### config.mk
export PLATFORM = asap7
export DESIGN_NAME = vga_timing_gen
export DESIGN_NICKNAME = d
export VERILOG_FILES = /design/src/rtl/vga_timing_gen.sv
export SDC_FILE = /design/constraint.sdc
export NUM_CORES = 1
export LEC_CHECK = 0
export ABC_CLOCK_PERIOD_IN_PS = 630
export BUFFER_PORTS_ARGS = -buffer_cell BUFx4_ASAP7_75t_R
export CORE_ASPECT_RATIO = 2
export CORE_MARGIN = 1
export CORE_UTILIZATION = 45
export CORNER = BC
export DETAILED_ROUTE_END_ITERATION = 10
export PLACE_DENSITY = 0.7
export REMOVE_ABC_BUFFERS = 1
export SLEW_MARGIN = 40
export SYNTH_ARGS = -nofsm -noshare
export SYNTH_HDL_FRONTEND = slang
export SYNTH_SLANG_ARGS = --single-unit
### constraint.sdc
# times in ps, capacitances in fF
create_clock -name clk -period 630 [get_ports clk]
set_clock_uncertainty 15 [all_clocks]
set_input_delay 31.5 -clock clk [delete_from_list [all_inputs] [get_ports clk]]
set_output_delay 31.5 -clock clk [all_outputs]
set_load 0.5 [all_outputs]
### src/rtl/vga_timing_gen.sv
// vga_timing_gen: parametrised VGA raster timing generator.
// A clock divider produces the pixel strobe p_tick. Horizontal and vertical
// counters step on p_tick and run through active, front porch, sync and back
// porch. Sync, blanking and marker outputs are registered from the next counter
// values, so they always describe the position shown on x/y.
module vga_timing_gen #(
  parameter int H_ACTIVE = 640,
  parameter int H_FP     = 16,
  parameter int H_SYNC   = 96,
  parameter int H_BP     = 48,
  parameter int V_ACTIVE = 480,
  parameter int V_FP     = 10,
  parameter int V_SYNC   = 2,
  parameter int V_BP     = 33,
  parameter int CLK_DIV  = 2,
  parameter bit SYNC_POL = 1'b0,
  parameter int XW       = 10,
  parameter int YW       = 10
) (
  input  logic          clk,
  input  logic          reset,
  input  logic          enable,
  output logic          p_tick,
  output logic          hsync,
  output logic          vsync,
  output logic          display_on,
  output logic [XW-1:0] x,
  output logic [YW-1:0] y,
  output logic          line_start,
  output logic          frame_start
);

  localparam int H_TOTAL  = H_ACTIVE + H_FP + H_SYNC + H_BP;
  localparam int V_TOTAL  = V_ACTIVE + V_FP + V_SYNC + V_BP;
  localparam int HS_START = H_ACTIVE + H_FP;
  localparam int HS_END   = H_ACTIVE + H_FP + H_SYNC;
  localparam int VS_START = V_ACTIVE + V_FP;
  localparam int VS_END   = V_ACTIVE + V_FP + V_SYNC;

  // The divider needs at least one bit even when CLK_DIV is 1.
  localparam int DW = (CLK_DIV > 1) ? $clog2(CLK_DIV) : 1;
  localparam logic [DW-1:0] DIV_LAST = DW'(CLK_DIV - 1);

  logic [DW-1:0] div_cnt;
  logic [XW-1:0] h_cnt;
  logic [XW-1:0] h_next;
  logic [YW-1:0] v_cnt;
  logic [YW-1:0] v_next;
  logic          h_wrap;
  logic          v_wrap;
  logic          hs_on;
  logic          vs_on;
  logic          vis_next;

  // The strobe is decoded from the divider register; enable is the only
  // combinational input, so freezing takes effect in the same clk.
  assign p_tick = enable && (div_cnt == DIV_LAST);

  // Position outputs are the counter registers themselves.
  assign x = h_cnt;
  assign y = v_cnt;

  // Divider: counts 0..CLK_DIV-1 while enabled, holds otherwise.
  // NOTE: state registers use <= so every flop samples pre-edge values; = here
  // would make the result depend on block ordering in simulation.
  always_ff @(posedge clk or posedge reset) begin
    if (reset) begin
      div_cnt <= '0;
    end else if (enable) begin
      div_cnt <= (div_cnt == DIV_LAST) ? '0 : div_cnt + DW'(1);
    end
  end

  // Next raster position and the decodes the output registers load from it.
  // NOTE: every signal gets a value at the top of the block before any branch,
  // otherwise an untaken path would hold the old value and infer a latch.
  always_comb begin
    h_wrap = (int'(h_cnt) == H_TOTAL - 1);
    v_wrap = (int'(v_cnt) == V_TOTAL - 1);
    h_next = h_cnt;
    v_next = v_cnt;
    if (p_tick) begin
      h_next = h_wrap ? '0 : h_cnt + XW'(1);
      if (h_wrap) begin
        v_next = v_wrap ? '0 : v_cnt + YW'(1);
      end
    end
    hs_on    = (int'(h_next) >= HS_START) && (int'(h_next) < HS_END);
    vs_on    = (int'(v_next) >= VS_START) && (int'(v_next) < VS_END);
    vis_next = (int'(h_next) < H_ACTIVE) && (int'(v_next) < V_ACTIVE);
  end

  // Counters and registered outputs, all loaded on the same edge so the
  // outputs never lag the position. Markers are one-clk pulses that clear
  // whenever the edge is not a wrap (including while frozen).
  always_ff @(posedge clk or posedge reset) begin
    if (reset) begin
      h_cnt       <= '0;
      v_cnt       <= '0;
      display_on  <= 1'b1;
      hsync       <= ~SYNC_POL;
      vsync       <= ~SYNC_POL;
      line_start  <= 1'b0;
      frame_start <= 1'b0;
    end else begin
      h_cnt       <= h_next;
      v_cnt       <= v_next;
      display_on  <= vis_next;
      hsync       <= hs_on ? SYNC_POL : ~SYNC_POL;
      vsync       <= vs_on ? SYNC_POL : ~SYNC_POL;
      line_start  <= p_tick && h_wrap;
      frame_start <= p_tick && h_wrap && v_wrap;
    end
  end

endmodule

==> metrics.txt, run 1 <==
leading area contributor after synthesis DFFASRHQNx1; Synth top cells by count INVx1 (33), DFFASRHQNx1 (26), XNOR2x2 (15), OR3x1 (10), OR4x1 (7); min cycle time layout 235 ps; Core Area 43.1 um^2; crit path buf inv count 0; Least-Margin Pin Slew 167 ps; CP Launch Type flop; Routed M4 length 24 um; GPL Wtd Cong 0.549; clk buf depth 2; clk root buf BUFx2; top cell type's share of synthesized area 48.6%; row count 34; Via density 5.10; full die area 77.6 um^2; via count 1336; Hold Fails Final Rpt 0; synthesized cell area 20.3 um^2; DRT iter0 DRCs 12; Max IR drop VDD 2420 uV; power per cell area 7270 nW/um^2; max-slew violation count 0; #FFs+latches synth 26; yosys warns 1; WL final 358 um; Final Cycle Share 37.3%; Crit Path Class flop to flop; ys async rst share 100%; CP Data Arrival Time 248 ps; critical path, cell by cell OR3x1, OR4x2, OR3x1, OR3x1, XNOR2x2; antenna cell count 0; share of post-route cells with drive strength above 1 35.1%; length of the first detailed-routing pass in iterations 2; uppermost layer routed M5; worst hold-check path type primary input to flop; Max H-tree Level 1; Die Ht 11.5 um; pin count of the biggest net entering global routing 27; Distinct cells, synth 29; Starting Density 47.1%; GRT overflow 0; # clock sinks 26; area grow syn2layout 29.7%; IO Pins 29; Slew HR 47.7%; Antenna Violating Nets Remaining 0; CP peak stage delay 52 ps; flop2flop setup slack 395 ps; Seq/Total Area, Yosys 48.6%; vias in the first global route 1362; Clk Latency, worst-skew pair 37 ps; Cells after Synth 139; crit-path leading delay family simple AND/OR/NAND/NOR gates; setup TNS 0 ps; mean area per synthesized cell 0.146 um^2; # fillers 248; DR WL/cell 1.37 um; first-pass GRT wire length 599 um; post_cts resized 0; Max Clk Rate 4250 MHz; clock slew at reported path FFs 31 ps; area of the multi-input gates 8.47 um^2; top-count cell post-synth INVx1; P_leak 13.3 nW; Worst Setup End Kind flop; CP max stage cell DFFASRHQNx1; RSZ-0062 raised after global routing false; DP Wirelength 291 um; sequential cell area 9.86 um^2; hold slack 10.3 ps; Horiz. Die Dim 6.75 um; number of port buffers 28; Primary FF master, synth DFFASRHQNx1; CTS tree done; most frequent CP cell OR3x1; M3 routed WL 210 um; setup violators final 0; Crit Path Max Fanout 17; drc violations 0; Critical Path RT 642 ps; top post-synthesis cells by area DFFASRHQNx1 (49%), XNOR2x2 (12%), INVx1 (7.1%), OR3x1 (4.3%), OR4x1 (3.5%); Max-Cap Viols 0; wl on M2 108 um; Total GRT Usage 5.94%; TritonCTS Buffers 3; outcome finished, final reports clean; Final #Nets 198
-- cell usage in the layout (no fill, tap or decap) --
cell / count
OAI21x1: 3
AND2x2: 4
OR4x2: 1
DFFASRHQNx1: 26
OA211x2: 1
OR2x2: 6
AND4x2: 1
TIEHIx1: 26
INVx1: 33
BUFx8: 1
AO21x1: 2
OR3x4: 1
NAND2x1: 4
AND4x1: 4
OA21x2: 2
XNOR2x2: 15
OR2x4: 1
AND3x1: 2
BUFx4: 28
OR3x1: 10
BUFx2: 4
NOR2x1: 2
AOI21x1: 1
OR4x1: 7
OR3x2: 1
OR5x1: 2
AOI221x1: 1
INVx2: 2
NOR3x1: 1
XNOR2x1: 2
-- path summary, 6_finish.rpt --
kind,from,endpoint,depth (start not counted)
max in group asynchronous,reset,hsync,2
setup / recovery,x[0],y[8],5
hold / removal,enable,div_cnt,3
hold reg to reg,y[0],y[0],1
min in group asynchronous,reset,y[6],2
setup reg to reg,x[0],y[8],5
-- state kept, by name, indices dropped and copies added, names as in the netlist --
register,count
vsync,1
line_start,1
hsync,1
frame_start,1
x,10
y,10
display_on,1
div_cnt,1
-- through the flow --
step	cells	util, %	power, W	cell area, um^2	setup WS [ps]
floorplan	161	-	0.000134	21.0	406
global placement	257	60.0	0.000160	25.9	400
detailed placement	257	60.0	0.000162	25.9	397
CTS	262	61.1	0.000193	26.3	394
global route	262	61.1	0.000198	26.3	389
finish	262	61.1	0.000191	26.3	395
-- routing by layer --
layer  vias to the layer above  track usage, %
M1                         518               -
M2                         732            10.5
M3                          68            14.0
M4                          18            1.81
M5                           0            2.02
M6                           0               0
M7                           -               0
-- area by class of cell --
class	count	area share [%]
clock buffers	4	1.50
inverters	35	5.92
multi-input cells	74	32.2
flip-flops and latches	26	37.4
well taps	68	7.53
tie cells	26	4.32
repair buffers	29	11.1
-- where the power goes --
part	switching [W]	internal, W	total [W]
combinational	0.0000273	0.0000464	0.0000737
sequential	0.0000159	0.0000701	0.0000860
clock	0.0000181	0.0000137	0.0000318
-- cell families after synthesis --
kind of cell	Yosys count	synth area share [%]
simple gates	47	22.4
buf+inv	38	9.48
flops	26	48.6
xor+xnor	17	13.6
compound gates	10	5.75
other cells	1	0.216
-- what timing repair did --
item,in CTS,in global routing
hold buffers,1,0
hold endpoints to repair,1,0
setup buffers,0,0
-- tightest hold or removal path, cell delays in order --
cell and delay (ps):
BUFx2 10, BUFx4 17, XNOR2x2 18
Power figures use the tool's default switching activity.
==> inputs of run 2 (changes only) <==
ABC_CLOCK_PERIOD_IN_PS = 234   (was 630)
clock period = 234 ps   (was 630 ps; I/O delays follow)
==> metrics.txt, run 2 (synthesis gave the netlist of run 1 again) <==
IO Pins 29 (unchanged); pin count of the biggest net entering global routing 19 (was 27); Least-Margin Pin Slew 117 ps (was 167 ps); register share of total power 41.2% (was 44.9%); Max IR drop VDD 7700 uV (was 2420 uV); first-pass GRT wire length 608 um (was 599 um); Final Cycle Share 95.7% (was 37.3%); area of the multi-input gates 8.47 um^2 (unchanged); # fillers 264 (was 248); Total GRT Usage 6.16% (was 5.94%); antenna cell count 0 (unchanged); Horiz. Die Dim 6.75 um (unchanged); CP Launch Type flop (unchanged); vias in the first global route 1372 (was 1362); setup violators final 0 (unchanged); clk buf depth 2 (unchanged); Max H-tree Level 1 (unchanged); # clock sinks 26 (unchanged); most frequent cells in the layout INVx1 (33), BUFx4 (28), DFFASRHQNx1 (26), TIEHIx1 (26), XNOR2x2 (15) (unchanged); CP Data Arrival Time 236 ps (was 248 ps); Worst Setup End Kind flop (unchanged); DRT iter0 DRCs 17 (was 12); number of port buffers 28 (unchanged); switching share of total power 31.6% (was 32.0%); Hold Fails Final Rpt 0 (unchanged); Max Clk Rate 4460 MHz (was 4250 MHz); post_cts resized 0 (unchanged); combinational power share 42.8% (was 38.5%); Psw 0.000169 W (was 0.0000613 W); area grow syn2layout 34.3% (was 29.7%); Die Ht 11.5 um (unchanged); full die area 77.6 um^2 (unchanged); Max-Cap Viols 0 (unchanged); Clk Latency, worst-skew pair 37 ps (about the same); # hold bufs at CTS 3 (was 1); drc violations 0 (unchanged); min cycle time layout 224 ps (was 235 ps); setup ws final 9.99 ps (was 395 ps); outcome finished, final reports clean (unchanged); DR WL/cell 1.34 um (was 1.37 um); Int Pwr 0.000365 W (was 0.000130 W); Crit Path Class flop to flop (unchanged); GPL Wtd Cong 0.540 (was 0.549); Slew HR 63.6% (was 47.7%); worst reg2reg path startpoint x[1] (was x[0]); Via density 4.99 (was 5.10); row count 34 (unchanged); power per cell area 19600 nW/um^2 (was 7270 nW/um^2); setup TNS 0 ps (unchanged); max-slew violation count 0 (unchanged); Final #Nets 209 (was 198); clock slew at reported path FFs 32 ps (was 31 ps); Critical Path RT 246 ps (was 642 ps); Antenna Violating Nets Remaining 0 (unchanged); Core Area 43.1 um^2 (unchanged); DP Wirelength 309 um (was 291 um); Clk network pwr share 15.9% (was 16.6%); Post-CTS Setup Inserts 0 (unchanged); length of the first detailed-routing pass in iterations 2 (unchanged); P_leak 14.0 nW (was 13.3 nW); Starting Density 47.1% (unchanged); most common cell after layout, fill and taps aside INVx1 (unchanged); Setup WS pre-CTS 12.9 ps (was 397 ps); hold_sp enable (unchanged); GRT overflow 0 (unchanged); RSZ-0062 raised after global routing false (unchanged); Crit Path Max Fanout 12 (was 17); clk root buf BUFx2 (unchanged); share of post-route cells with drive strength above 1 38.5% (was 35.1%); TritonCTS Buffers 3 (unchanged); via count 1362 (was 1336); WL final 366 um (was 358 um); sequential cell area 9.86 um^2 (unchanged); CTS tree done (unchanged); crit path from x[1] (was x[0]); worst hold-check path type primary input to flop (unchanged)
-- run 2: cell type report --
| type | instances | area share, % |
|---|---|---|
| Clock buffer | 4 | 1.44 |
| Inverter | 35 | 5.72 |
| Multi-Input combinational cell | 74 | 31.1 |
| Sequential cell | 26 | 36.2 |
| Tap cell | 68 | 7.28 |
| Tie cell | 26 | 4.17 |
| Timing Repair Buffer | 40 | 14.1 |
-- run 2: path summary, 6_finish.rpt --
path	endpoint	slack, ps	cells past startpoint
setup / recovery	y[8]	10	5
hold / removal	div_cnt	3	4
setup reg to reg	y[8]	10	5
hold reg to reg	y[0]	37	2
max in group asynchronous	line_start	135	5
min in group asynchronous	y[6]	9	4
-- run 2: power groups by stage --
stage | clock network [W] | registers, W | logic [W]
floorplan | 0 | 0.000231 | 0.000130
global placement | 0 | 0.000224 | 0.000226
detailed placement | 0 | 0.000225 | 0.000228
CTS | 0.0000865 | 0.000221 | 0.000231
global route | 0.0000912 | 0.000223 | 0.000239
finish | 0.0000852 | 0.000220 | 0.000229
-- run 2: worst max-delay path: stages (launching register included) --
cell and delay, ps:
DFFASRHQNx1 48, OR3x1 25, OR4x2 47, OR3x1 33, OR3x1 24, XNOR2x2 21
-- run 2: per-stage QoR --
stage	util, %	hold slack (ps)	instance area, um^2	std cells	power, W
global placement	61.6	21.5	26.6	265	0.000450
CTS	63.0	0.302	27.2	272	0.000538
floorplan	-	3.31	21.0	161	0.000361
global route	63.2	2.83	27.3	273	0.000553
finish	63.2	3.22	27.3	273	0.000535
detailed placement	61.6	22.0	26.6	265	0.000453
-- run 2: per-layer routing --
layer / GRT usage (%) / vias up / wire length, um
M1: - / 541 / -
M2: 10.8 / 741 / 105
M3: 14.8 / 61 / 226
M4: 1.92 / 19 / 24
M5: 1.87 / 0 / 10
M6: 0 / 0 / 0
M7: 0 / - / 0
==> inputs of run 3 (changes only) <==
==> constraint.sdc (replaced) <==
# times in ps, capacitances in fF
create_clock -name clk -period 234 [get_ports clk]
set_clock_uncertainty 15 [all_clocks]
set_input_delay 0 -clock clk [delete_from_list [all_inputs] [get_ports clk]]
set_output_delay 0 -clock clk [all_outputs]
set_load 0.5 [all_outputs]
==> metrics.txt, run 3 (synthesis gave the netlist of run 1 again) <==
Horiz. Die Dim 6.75 um (unchanged); most frequent cells in the layout INVx1 (33), BUFx4 (28), DFFASRHQNx1 (26), TIEHIx1 (26), XNOR2x2 (15) (unchanged); CP max stage cell DFFASRHQNx1 (unchanged); Max IR drop VDD 7730 uV (was 7700 uV); Final #Nets 211 (was 209); WL final 366 um (unchanged); DP Wirelength 309 um (unchanged); Post-CTS Setup Inserts 0 (unchanged); R2R cell count 5 (unchanged); first-pass GRT wire length 615 um (was 608 um); wl on M2 105 um (unchanged); switching share of total power 31.6% (about the same); Max H-tree Level 1 (unchanged); TritonCTS Buffers 3 (unchanged); M3 routed WL 227 um (was 226 um); Int Pwr 0.000369 W (was 0.000365 W); most common cell after layout, fill and taps aside INVx1 (unchanged); clk root buf BUFx2 (unchanged); sequential cell area 9.86 um^2 (unchanged); via count 1368 (was 1362); min cycle time layout 224 ps (about the same); outcome finished, final reports clean (unchanged); setup TNS 0 ps (unchanged); CTS tree done (unchanged); Crit Path Max Fanout 12 (unchanged); antenna cell count 0 (unchanged); Worst Setup End Kind flop (unchanged); number of port buffers 28 (unchanged); RSZ-0062 raised after global routing false (unchanged); GRT overflow 0 (unchanged); Max Clk Rate 4460 MHz (about the same); most frequent CP cell OR3x1 (unchanged); vias in the first global route 1387 (was 1372); clock slew at reported path FFs 30 ps (was 32 ps); row count 34 (unchanged); flop2flop setup slack 10 ps (about the same); pin count of the biggest net entering global routing 19 (unchanged); Via density 4.97 (was 4.99); length of the first detailed-routing pass in iterations 2 (unchanged); Crit Path Class flop to flop (unchanged); worst reg2reg path startpoint x[1] (unchanged); # clock sinks 26 (unchanged); Clk Latency, worst-skew pair 38 ps (was 37 ps); worst hold-check path type primary input to flop (unchanged); Antenna Violating Nets Remaining 0 (unchanged); Max-Cap Viols 0 (unchanged); drc violations 0 (unchanged); post_cts resized 0 (unchanged); Starting Density 47.1% (unchanged); CP Data Arrival Time 236 ps (about the same); crit path buf inv count 0 (unchanged); Least-Margin Pin Slew 116 ps (was 117 ps); Total GRT Usage 6.22% (was 6.16%); Slew HR 63.7% (was 63.6%); Reg2Reg Capture Point y[8] (unchanged); Critical Path RT 246 ps (about the same); max-slew violation count 0 (unchanged); CP peak stage delay 48 ps (about the same); Routed M4 length 23 um (was 24 um); Psw 0.000171 W (was 0.000169 W); Clk network pwr share 15.9% (about the same); CP Launch Type flop (unchanged); Hold Fails Final Rpt 0 (unchanged); GPL Wtd Cong 0.540 (unchanged); power per cell area 19700 nW/um^2 (was 19600 nW/um^2); full die area 77.6 um^2 (unchanged); DR WL/cell 1.33 um (was 1.34 um); crit-path leading delay family simple AND/OR/NAND/NOR gates (unchanged); Final Cycle Share 95.9% (was 95.7%); setup violators final 0 (unchanged); hold slack 1.60 ps (was 3.22 ps); share of post-route cells with drive strength above 1 39.1% (was 38.5%); WHS Path Cells 5 (was 4); P_leak 14.1 nW (was 14.0 nW); IO Pins 29 (unchanged); Core Area 43.1 um^2 (unchanged); clk buf depth 2 (unchanged); Hold Path Sink x[3] (was div_cnt); hold_sp enable (unchanged); # fillers 260 (was 264); register share of total power 40.9% (was 41.2%); Die Ht 11.5 um (unchanged); area of the multi-input gates 8.47 um^2 (unchanged); DRT iter0 DRCs 11 (was 17); combinational power share 43.3% (was 42.8%); critical path, cell by cell OR3x1, OR4x2, OR3x1, OR3x1, XNOR2x2 (unchanged); area grow syn2layout 35.0% (was 34.3%)
run 3: cell count changes in the layout (fill, tap and decap cells not counted):
cell / delta
BUFx2: +2
run 3: timing repair:
item	in CTS	in global routing
endpoints found under the hold margin	22	2
hold buffers	5	1
endpoints found under the setup margin	0	0
run 3: cell type report:
| type | count | share of cell area (%) |
|---|---|---|
| repair buffers | 42 | 14.6 |
| inverters | 35 | 5.69 |
| flip-flops and latches | 26 | 36.0 |
| tie cells | 26 | 4.15 |
| clock buffers | 4 | 1.44 |
| multi-input cells | 74 | 30.9 |
| well taps | 68 | 7.24 |
run 3: worst max path at each step:
stage / end / cells after the start / slack, ps / start
after floorplan: y[8] / 5 / 10 / x[0]
after global placement: display_on / 6 / 16 / x[2]
after detailed placement: y[8] / 5 / 13 / x[1]
after CTS: y[8] / 5 / 10 / x[1]
after global routing: display_on / 6 / 3 / x[1]
final: y[8] / 5 / 10 / x[1]
run 3: metal layers:
layer  vias to the layer above  share of wire, %  track usage, %
M7                           -                 0               0
M6                           0                 0               0
M5                           0               2.7            1.87
M4                          19               6.3            1.92
M3                          54                62            15.0
M2                         750                29            10.9
M1                         545                 -               -
run 3: power groups by stage:
stage	Clock (W)	Sequential (W)	Combinational, W
after floorplan	0	0.000231	0.000130
after global placement	0	0.000224	0.000226
after detailed placement	0	0.000225	0.000228
after CTS	0.0000865	0.000221	0.000235
after global routing	0.0000912	0.000223	0.000243
final	0.0000856	0.000220	0.000233
run 3: per-stage QoR:
| stage | cell area [um^2] | total power [W] | util, % | worst slack, ps | std cells |
|---|---|---|---|---|---|
| after floorplan | 21.0 | 0.000361 | - | 9.81 | 161 |
| after global routing | 27.4 | 0.000558 | 63.5 | 3.24 | 275 |
| final | 27.4 | 0.000539 | 63.5 | 9.67 | 275 |
| after CTS | 27.3 | 0.000542 | 63.4 | 9.97 | 274 |
| after detailed placement | 26.6 | 0.000453 | 61.6 | 12.9 | 265 |
| after global placement | 26.6 | 0.000450 | 61.6 | 16.1 | 265 |
run 3: worst min-delay path, cell delays in order:
cell     delay [ps]
BUFx2            10
BUFx4            17
INVx1             7
OR3x4            15
XNOR2x2          17
